==> config.mk <==
export PLATFORM = ihp-sg13g2
export DESIGN_NAME = au_dec_carry
export DESIGN_NICKNAME = d
export VERILOG_FILES = /design/src/rtl/au_dec_carry.sv
export SDC_FILE = /design/constraint.sdc
export NUM_CORES = 1
export LEC_CHECK = 0
export BUFFER_PORTS_ARGS = -buffer_cell sg13g2_buf_2
export CORE_AREA = 35 35 98 101
export DETAILED_ROUTE_END_ITERATION = 12
export DIE_AREA = 0 0 133 136
export GPL_ROUTABILITY_DRIVEN = 0
export GPL_TIMING_DRIVEN = 0
export PLACE_DENSITY = 0.36
export SYNTH_ARGS = -nofsm -noshare
export SYNTH_HDL_FRONTEND = slang
export SYNTH_SLANG_ARGS = --single-unit
==> constraint.sdc <==
create_clock -name clk -period 0.8 [get_ports clk]
set_clock_uncertainty 0.15 [all_clocks]
set_input_delay 0.04 -clock clk [delete_from_list [all_inputs] [get_ports clk]]
set_output_delay 0.04 -clock clk [all_outputs]
set_load 0.01 [all_outputs]
==> src/rtl/au_dec_carry.sv <==
// au_dec_carry: WIDTH-bit decrementer with carry-in and borrow-out.
//   z = (a - ci) mod 2^WIDTH, co = ci & (a == 0); outputs are registered.
//   ARCH selects the prefix-AND chain: 0 ripple, 1 Sklansky, 2 Brent-Kung
//   (other values use ripple). The result is the same for every ARCH value.
//   Define AU_DEC_C_INREG_EN to also register a/ci ahead of the core,
//   which raises the latency from 1 to 2 cycles.
module au_dec_carry #(
    parameter int unsigned WIDTH = 8,
    parameter int unsigned ARCH  = 0
) (
    input  logic             clk,
    input  logic             rst,
    input  logic [WIDTH-1:0] a,
    input  logic             ci,
    output logic [WIDTH-1:0] z,
    output logic             co
);

    // Prefix nodes: x[0] = ci, x[i] = ~a[i-1]; p[i] = AND of x[0..i].
    // p[WIDTH] is the borrow-out.
    localparam int unsigned N    = WIDTH + 1;
    localparam int unsigned LVLS = (N > 1) ? $clog2(N) : 1;
    localparam int unsigned TOP  = 1 << (LVLS - 1);

    logic [WIDTH-1:0] core_a;
    logic             core_ci;
    logic [N-1:0]     x_c;
    logic [N-1:0]     p_c;
    logic [WIDTH-1:0] z_d, z_q;
    logic             co_d, co_q;

`ifdef AU_DEC_C_INREG_EN
    logic [WIDTH-1:0] a_q;
    logic             ci_q;

    // Optional input stage: operands are captured before the core.
    always_ff @(posedge clk or posedge rst) begin
        if (rst) begin
            a_q  <= '0;
            ci_q <= 1'b0;
        end else begin
            a_q  <= a;
            ci_q <= ci;
        end
    end

    assign core_a  = a_q;
    assign core_ci = ci_q;
`else
    assign core_a  = a;
    assign core_ci = ci;
`endif

    assign x_c = {~core_a, core_ci};

    generate
        if (ARCH == 1) begin : g_sklansky
            // Sklansky: at level l, every node with bit l set absorbs the
            // last node of the preceding 2^l block; depth ceil(log2 N).
            always_comb begin
                logic [N-1:0] t;
                t = x_c;
                for (int l = 0; l < int'(LVLS); l++) begin
                    for (int i = 0; i < int'(N); i++) begin
                        if (((i >> l) & 1) == 1) begin
                            t[i] = t[i] & t[((i >> l) << l) - 1];
                        end
                    end
                end
                p_c = t;
            end
        end else if (ARCH == 2) begin : g_brent_kung
            // Brent-Kung: up-sweep builds power-of-two block prefixes,
            // down-sweep fills the remaining nodes from them.
            always_comb begin
                logic [N-1:0] t;
                t = x_c;
                for (int d = 1; d < int'(N); d = d * 2) begin
                    for (int i = 2 * d - 1; i < int'(N); i = i + 2 * d) begin
                        t[i] = t[i] & t[i - d];
                    end
                end
                for (int d = int'(TOP); d >= 1; d = d / 2) begin
                    for (int i = 3 * d - 1; i < int'(N); i = i + 2 * d) begin
                        t[i] = t[i] & t[i - d];
                    end
                end
                p_c = t;
            end
        end else begin : g_ripple
            // Ripple: linear AND chain, depth WIDTH.
            always_comb begin
                logic [N-1:0] t;
                t    = x_c;
                for (int i = 1; i < int'(N); i++) begin
                    t[i] = t[i - 1] & x_c[i];
                end
                p_c = t;
            end
        end
    endgenerate

    // Each sum bit flips when the borrow reaches it.
    always_comb begin
        z_d  = core_a ^ p_c[WIDTH-1:0];
        co_d = p_c[N-1];
    end

    // Output register; reset clears the result and borrow immediately.
    always_ff @(posedge clk or posedge rst) begin
        if (rst) begin
            z_q  <= '0;
            co_q <= 1'b0;
        end else begin
            z_q  <= z_d;
            co_q <= co_d;
        end
    end

    assign z  = z_q;
    assign co = co_q;

endmodule

---- Word level (Yosys, flattened, before mapping) ----
Cells that the tools add are included.
storage, ports and cells
  logic and storage cells ................. 12
  bits in writable memories ............... 0
  input port bits ......................... 11
  bits in read-only memories .............. 0
  latch bits .............................. 0
  register bits after elaboration ......... 9
  memories ................................ 0
  output and inout bits ................... 9
cells by class
  bitwise gates (word level) .............. 10
  multiplexer cells ....................... 0
  shift operators ......................... 0
  reduce and logical (&&, ||, !) cells .... 0
  eq/ne operators ......................... 0
  magnitude comparators ................... 0
  $mul .................................... 0
  add/subtract/negate cells ............... 0
  div/mod/pow operators ................... 0
operators by type and width
  operator     count
  $and 1x1->1  8
  $not 8->8    1
  $xor 8x8->8  1

---- Depth between registers and ports, before layout ----
Gate-level depths: netlist of run 1.
  depth in word-level cells ............... 9
  gate-level depth with buffers ........... 3
  mapped depth without buffers ............ 3

---- Worst setup path before layout of run 1 ----
Ideal clock, no wire load.
  path kind ............................... input to register
  start point ............................. in ci
  end point ............................... reg z_q[7] (netlist: z[7])
  stages .................................. 3
  path slack .............................. 160 ps
  data arrival time ....................... 368 ps
  data required time ...................... 528 ps
  cells stage by stage .................... nor2b_2 > nand4_1 > xnor2_1
on the way
  longest elaborated chain between the ends .. 8
RTL lines
  item                       RTL line  text
  start: declaration         14        input logic ci,
  $and 1x1->1 (7 in series)  96        t[i] = t[i - 1] & x_c[i];
  $xor 8x8->8                105       z_d = core_a ^ p_c[WIDTH-1:0];
  via z_d[7]                 29        logic [WIDTH-1:0] z_d, z_q;
  end signal: assignment     115       z_q <= z_d;
  end: declaration           29
The timed path passes the listed nets, and every way through them passes these cells.

---- Worst setup path after layout of run 1 ----
  start point ............................. in a[7]
  end point ............................... reg co_q (netlist: co)
on the way
  longest elaborated chain between the ends .. 2
RTL lines
  item                    RTL line  text
  start: declaration      13        input logic [WIDTH-1:0] a,
  $not 8->8               54        assign x_c = {~core_a, core_ci};
  $and 1x1->1             96
  via co_d                30        logic co_d, co_q;
  end signal: assignment  116       co_q <= co_d;
  end: declaration        30
The timed path passes the listed nets, and every way through them passes these cells.

==> impl_metrics.csv, run 1 <==
group,metric,value,unit
run_status,status,"complete, but fails checks",
run_status,violations,"hold timing",
routing,drt-vias-per-instance,4.64,
setup_path,crit_required,0.67,ns
setup_path,startpoint_type,"input pin",
die,die_h,136,um
clock_network,cts_resized,0,
logic_synthesis,syn-num-nets,42,
logic_synthesis,synthTopCellsByArea,"dfrbpq_1 (63%), xnor2_1 (10%), xor2_1 (4.2%)",
setup_path,path_max_fanout,2,
power_and_ir_drop,irDropWorstVdd,1.59,mV
power_and_ir_drop,p_per_area,934,mW/mm2
setup_path,critPathArrivalTime,0.57,ns
routing,drt_pre_antenna_iters,2,
clock_network,cts_num_sinks,9,
timing,holdWs,-0.125,ns
timing,period_share,87.8,%
layout,fill_cells,286,
min_path,min_path_type,"input pin to register",
timing,tightestPinTransition,0.217,ns
logic_synthesis,synthFlopType,"dfrbpq_1",
logic_synthesis,synth_area_leader_cell,"dfrbpq_1",
setup_path,end_kind,"register",
timing,max-slew-margin-rel,91.3,%
clock_network,root_buffer,"buf_2",
logic_synthesis,ys_warn_count,1,
placement,hpwl,1450,um
layout,area_growth,37.4,%
routing,via_count,269,
die,num_rows,16,
global_routing,grt_first_pass_wirelength,2290,um
timing,final.setup.worst_slack,0.0977,ns
clock_network,clockBufferDepth,2,
global_routing,grt_overflow,0,
power_and_ir_drop,seq_power_share,70.1,%
routing,wl_per_cell,28.7,um
clock_network,path_clk_slew,0.05,ns
setup_path,worstSetupPathType,"input pin to register",
logic_synthesis,synth_seq_cells,9,
logic_synthesis,synth_cell_type_count,15,
logic_synthesis,seq_area_frac_synth,63.1,%
power_and_ir_drop,p_total,896,uW
logic_synthesis,syn-cell-area,699,um2
die,coreArea,0.00380,mm2
global_routing,antenna_found_initial,0,
die,n_tap_cell,0,
global_routing,grt_pass1_vias,331,
timing,fmax,1.42,GHz
logic_synthesis,synth_common_cells,"dfrbpq_1 (9), xnor2_1 (5)",
layout,drive_gt1_share,46.6,%
power_and_ir_drop,intPower,757,uW
layout,nets,70,
clock_network,post-cts-setup-buffer-count,0,
timing,setup_viol,0,
placement,portBuffers,19,
die,die_area,0.0181,mm2
layout,diodes,0,
routing,routed_wl,1670,um
global_routing,grt_max_degree,9,
timing,final-hold-violation-count,8,
power_and_ir_drop,pwr-share-comb,11.3,%
logic_synthesis,synth_top_area_share,63.1,%
power_and_ir_drop,pwr-share-clk,18.6,%
routing,remaining_drc_errors,0,
timing,period_needed,0.702,ns
clock_network,cts_buffers,3,
routing,ant_nets,0,
die,start_util,18.4,%
clock_network,postCtsHoldBufs,3,
logic_synthesis,synthCells,31,
setup_path,startpoint,"a[7]",
placement,pre_cts_slack,0.0157,ns
logic_synthesis,synth.avg_cell_area,22.5,um2
setup_path,endpoint,"co",
die,ioPinCount,20,
flow_run,max-cap-violations,0,
timing,rsz0062_at_grt,"no",
timing,fin_setup_tns,0,ns
power_and_ir_drop,switchingPower,140,uW
logic_synthesis,synth.most_common_cell,"dfrbpq_1",
clock_network,cts.htree.levels,1,
global_routing,track_usage,1.33,%
power_and_ir_drop,p_leak,0.178,uW
clock_network,cts_tree,"done",
timing,fanout_violations,0,
timing,drv_slew,0,
routing,drt_first_iter_violations,3,
power_and_ir_drop,swShare,15.6,%
die,dieWidth,133,um
## cell usage in the layout (no fill, tap or decap), types with 2 or more instances in the layout
cell type | netlist | routed
dfrbpq_1 | 9 | 9
xor2_1 | 2 | 2
inv_1 | 2 | 3
nand3_1 | 2 | 2
nand2_1 | 2 | 2
dlygate4sd3_1 | 0 | 3
buf_2 | 0 | 22
xnor2_1 | 5 | 5
## metrics by stage
step	instance area [um2]	cells	hold WS, ns	utilization, %
3_3_place_gp	871	50	0.0283	22.9
2_1_floorplan	699	31	-0.0521	-
4_1_cts	960	58	-0.126	25.2
3_5_place_dp	878	51	0.0324	23.1
5_1_grt	960	58	-0.126	25.2
6_report	960	58	-0.125	25.2
## power by group through the flow
| stage | logic, uW | registers (uW) | clock network (uW) |
|---|---|---|---|
| final | 101 | 629 | 167 |
| after detailed placement | 93.4 | 636 | 0 |
| after floorplan | 27.0 | 643 | 0 |
| after global routing | 112 | 629 | 187 |
| after CTS | 105 | 629 | 173 |
| after global placement | 91.9 | 637 | 0 |
## worst max-delay path: stages
cell and delay, ns:
dlygate4sd3_1 0.36, buf_2 0.08, nor3_1 0.09
## worst min path at each step
stage | from | end | slack, ns | depth (start not counted)
2_1_floorplan | a[6] | co | -0.05 | 1
3_3_place_gp | a[7] | co | 0.03 | 2
3_5_place_dp | a[7] | co | 0.03 | 2
4_1_cts | a[6] | co | -0.13 | 2
5_1_grt | a[6] | co | -0.13 | 2
6_report | a[6] | co | -0.12 | 2
## registers in the layout (all words and copies together), names as in the netlist
name / flops
z: 8
co: 1
## kinds of logic after synthesis
logic type	Yosys count	synth area share, %
and+or+nand+nor	12	19.5
buffers and inverters	2	1.56
AOI/OAI and AO/OA	1	1.30
DFF	9	63.1
xor gates and xnor gates	7	14.5
## per-layer routing
layer / vias up / global-route usage [%] / routed length (um)
Metal5: - / 0 / 0
Metal4: 0 / 0 / 0
Metal3: 0 / 2.66 / 955
Metal2: 107 / 2.64 / 712
Metal1: 162 / - / -
## layout make-up
class | instances | area, um2 | share of cell area, %
clock buffer | 3 | 27.2 | 2.84
clock inverter | 1 | 5.44 | 0.567
inverter | 2 | 10.9 | 1.13
multi-input combinational | 20 | 247 | 25.7
sequential | 9 | 441 | 45.9
timing repair buffer | 23 | 229 | 23.8
No activity file was read; power rests on OpenSTA's default activity.
==> run 2, diff against run 1 <==
--- a/config.mk
+++ b/config.mk
@@ -11,6 +11,7 @@
 export DIE_AREA = 0 0 133 136
 export GPL_ROUTABILITY_DRIVEN = 0
 export GPL_TIMING_DRIVEN = 0
+export MAX_ROUTING_LAYER = Metal4
 export PLACE_DENSITY = 0.36
 export SYNTH_ARGS = -nofsm -noshare
 export SYNTH_HDL_FRONTEND = slang
==> run 2 against run 1 <==
  * Critical endpoint unchanged
  * Count of clock-buffer cells in the layout unchanged
  * Die area unchanged
  * Utilization unchanged
  * Power hardly changed
  * Routed wire length grew 0.48%
  * The flow still finishes with violations (hold timing)
  * Sequential power about the same
  * Worst hold slack worse by 0.00087 ns
  * Design area unchanged
==> impl_metrics.csv, run 2 (synthesis results as in run 1) <==
group,metric,value,unit
global_routing,track_usage,1.84,%
die,coreArea,0.00380,mm2
clock_network,clockBufferDepth,2,
power_and_ir_drop,seq_power_share,70.1,%
placement,portBuffers,19,
clock_network,cts_tree,"done",
timing,rsz0062_at_grt,"no",
layout,fin_util,25.2,%
run_status,violations,"hold timing",
min_path,min_path_type,"input pin to register",
layout,largest_reg_flops,8,
global_routing,grt_pass1_vias,329,
layout,final_common_cell,"buf_2",
die,die_h,136,um
setup_path,critPathArrivalTime,0.57,ns
routing,drt_pre_antenna_iters,2,
routing,ant_nets,0,
timing,period_share,87.7,%
run_status,status,"complete, but fails checks",
timing,holdWs,-0.126,ns
clock_network,cts_resized,0,
timing,max-slew-margin-rel,91.2,%
timing,fin_setup_tns,0,ns
routing,via_count,270,
global_routing,grt_overflow,0,
clock_network,post-cts-setup-buffer-count,0,
die,num_rows,16,
power_and_ir_drop,p_per_area,935,mW/mm2
routing,routed_wl,1680,um
timing,tightestPinTransition,0.220,ns
min_path,hold_path_startpoint,"a[6]",
clock_network,cts.htree.levels,1,
layout,drive_gt1_share,46.6,%
routing,wl_per_cell,28.9,um
min_path,holdPathStages,2,
layout,nets,70,
die,ioPinCount,20,
die,die_area,0.0181,mm2
die,n_tap_cell,0,
setup_path,end_kind,"register",
die,start_util,18.4,%
timing,fanout_violations,0,
power_and_ir_drop,pwr-share-comb,11.2,%
setup_path,worstSetupPathType,"input pin to register",
clock_network,postCtsHoldBufs,3,
layout,layout_common_cells,"buf_2 (22), dfrbpq_1 (9), xnor2_1 (5)",
flow_run,max-cap-violations,0,
power_and_ir_drop,p_leak,0.178,uW
power_and_ir_drop,intPower,757,uW
layout,diodes,0,
clock_network,cts_buffers,3,
timing,drv_slew,0,
routing,drt-vias-per-instance,4.66,
routing,remaining_drc_errors,0,
layout,area_growth,37.4,%
die,dieWidth,133,um
placement,hpwl,1450,um
timing,fmax,1.43,GHz
power_and_ir_drop,switchingPower,140,uW
clock_network,path_clk_slew,0.05,ns
global_routing,antenna_found_initial,0,
timing,final-hold-violation-count,8,
power_and_ir_drop,irDropWorstVdd,1.59,mV
min_path,whs_endpoint,"co",
clock_network,root_buffer,"buf_2",
setup_path,crit_required,0.67,ns
setup_path,path_max_fanout,2,
clock_network,cts_num_sinks,9,
power_and_ir_drop,swShare,15.6,%
routing,drt_first_iter_violations,3,
power_and_ir_drop,pwr-share-clk,18.7,%
global_routing,grt_first_pass_wirelength,2290,um
global_routing,grt_max_degree,9,
setup_path,startpoint_type,"input pin",
timing,setup_viol,0,
timing,period_needed,0.701,ns
run 2: metal layers:
layer / GRT usage [%] / routed length [um]
Metal2: 2.59 / 727
Metal3: 2.68 / 948
Metal4: 0 / 0
Metal5: - / 0
run 2: worst max path at each step:
stage | to | startpoint | slack [ns]
after global placement | z[7] | ci | 0.02
after floorplan | z[7] | ci | 0.16
after detailed placement | co | ci | 0.02
after global routing | z[0] | ci | 0.08
after CTS | co | a[7] | 0.09
final | co | a[7] | 0.1
run 2: stage by stage:
step	hold WS (ns)	total power [uW]	cell area [um2]	setup WS, ns	instances
2_1_floorplan	-0.0521	670	699	0.160	31
3_3_place_gp	0.0283	729	871	0.0161	50
3_5_place_dp	0.0324	730	878	0.0157	51
4_1_cts	-0.126	907	960	0.0900	58
5_1_grt	-0.126	929	960	0.0786	58
6_report	-0.126	897	960	0.0987	58
run 2: power groups by stage:
stage / clock (uW) / sequential [uW] / combinational (uW)
floorplan: 0 / 643 / 27.0
global placement: 0 / 637 / 91.9
detailed placement: 0 / 636 / 93.4
CTS: 173 / 629 / 105
global route: 187 / 629 / 112
finish: 168 / 629 / 101
run 2: area by class of cell:
type                            instances  area, um2
Clock buffer                            3       27.2
Clock inverter                          1       5.44
Fill cell                             286       2840
Inverter                                2       10.9
Multi-Input combinational cell         20        247
Sequential cell                         9        441
Timing Repair Buffer                   23        229
run 2: worst max-delay path: stages:
cell,delay [ns]
dlygate4sd3_1,0.36
buf_2,0.08
nor3_1,0.09
==> run 3, diff against run 2 <==
--- a/config.mk
+++ b/config.mk
@@ -12,7 +12,6 @@
 export GPL_ROUTABILITY_DRIVEN = 0
 export GPL_TIMING_DRIVEN = 0
 export MAX_ROUTING_LAYER = Metal4
-export PLACE_DENSITY = 0.36
 export SYNTH_ARGS = -nofsm -noshare
 export SYNTH_HDL_FRONTEND = slang
 export SYNTH_SLANG_ARGS = --single-unit
==> run 3 against run 2 <==
  * Worst hold slack got worse by 0.0020 ns
  * Global-route usage decreased by 0.17 points
  * Fmax increased by 1.4%
  * Flip-flop and latch count unchanged
  * Power decreased by 0.49%
  * The run still ends with hold timing unresolved
  * Worst setup slack improved by 0.0098 ns
  * Non-clock buffer count unchanged
==> impl_metrics.csv, run 3 (synthesis results as in run 1) <==
group,metric,value,unit
run_status,status,"complete, but fails checks",
run_status,violations,"hold timing",
global_routing,grt_pass1_vias,291,
timing,holdWs,-0.128,ns
power_and_ir_drop,p_leak,0.180,uW
timing,period_needed,0.692,ns
setup_path,path_max_fanout,2,
clock_network,cts_tree,"done",
setup_path,crit_required,0.68,ns
clock_network,path_clk_slew,0.05,ns
clock_network,post-cts-setup-buffer-count,0,
die,start_util,18.4,%
layout,layout_common_cells,"buf_2 (22), dfrbpq_1 (9), xnor2_1 (5)",
clock_network,clockBufferDepth,2,
die,n_tap_cell,0,
timing,tightestPinTransition,0.193,ns
layout,largest_reg_flops,8,
global_routing,grt_overflow,0,
global_routing,grt_first_pass_wirelength,2050,um
setup_path,max_stage_delay,0.36,ns
layout,nets,70,
layout,diodes,0,
flow_run,max-cap-violations,0,
timing,max-slew-margin-rel,92.3,%
setup_path,critPathArrivalTime,0.57,ns
die,dieWidth,133,um
min_path,min_path_type,"input pin to register",
timing,period_share,86.4,%
die,coreArea,0.00380,mm2
power_and_ir_drop,irDropWorstVdd,1.59,mV
global_routing,grt_max_degree,9,
layout,drive_gt1_share,46.6,%
die,ioPinCount,20,
global_routing,antenna_found_initial,0,
routing,wl_per_cell,27.2,um
routing,remaining_drc_errors,0,
placement,pre_cts_slack,0.0248,ns
power_and_ir_drop,p_total,893,uW
setup_path,startpoint_type,"input pin",
clock_network,cts_buffers,3,
timing,final.setup.worst_slack,0.108,ns
die,die_area,0.0181,mm2
clock_network,root_buffer,"buf_2",
timing,fin_setup_tns,0,ns
setup_path,crit_slowest_cell,"dlygate4sd3_1",
placement,portBuffers,19,
power_and_ir_drop,p_per_area,930,mW/mm2
die,die_h,136,um
timing,rsz0062_at_grt,"no",
clock_network,postCtsHoldBufs,3,
global_routing,track_usage,1.67,%
setup_path,crit_chain,"dlygate4sd3_1, buf_2, nor3_1",
timing,drv_slew,0,
timing,setup_viol,0,
setup_path,end_kind,"register",
routing,drt-vias-per-instance,4.48,
setup_path,worstSetupPathType,"input pin to register",
clock_network,cts.htree.levels,1,
timing,final-hold-violation-count,8,
layout,final_common_cell,"buf_2",
routing,drt_first_iter_violations,3,
timing,fmax,1.45,GHz
routing,routed_wl,1580,um
clock_network,cts_resized,0,
timing,fanout_violations,0,
routing,via_count,260,
layout,area_growth,37.4,%
routing,ant_nets,0,
routing,drt_pre_antenna_iters,2,
die,num_rows,16,
clock_network,cts_num_sinks,9,
run 3: final timing paths:
kind | to | cells past startpoint | start | slack (ns)
min in group asynchronous | co | 3 | rst | 0.15
max in group asynchronous | z[7] | 3 | rst | 0.18
setup / recovery | co | 3 | a[7] | 0.11
hold / removal | co | 2 | a[6] | -0.13
run 3: worst max-delay path, delay by kind of cell:
kind                   cells  cell delay, ns
AND/OR/NAND/NOR            1            0.08
buffers and inverters      2            0.44
run 3: layer usage:
layer   global-route usage [%]  wire [um]
Metal2                    2.54        761
Metal3                    2.29        818
Metal4                       0          0
Metal5                       -          0
run 3: final cells by class:
| cell class | instances | area (um2) |
|---|---|---|
| clock buffers | 3 | 27.2 |
| clock inverters | 1 | 5.44 |
| fillers | 273 | 2840 |
| inverters | 2 | 10.9 |
| multi-input cells | 20 | 247 |
| flip-flops and latches | 9 | 441 |
| repair buffers | 23 | 229 |
run 3: report_power, final:
part	switching (uW)	internal, uW	total, uW
Sequential	3.57	625	629
Clock	86.7	77.9	165
Combinational	45.4	53.6	99.0
run 3: stage by stage:
| stage | instances | hold WS, ns | instance area, um2 | utilization, % |
|---|---|---|---|---|
| detailed placement | 51 | 0.0246 | 878 | 23.1 |
| floorplan | 31 | -0.0521 | 699 | - |
| global route | 58 | -0.135 | 960 | 25.2 |
| global placement | 50 | 0.0274 | 871 | 22.9 |
| CTS | 58 | -0.133 | 960 | 25.2 |
| finish | 58 | -0.128 | 960 | 25.2 |
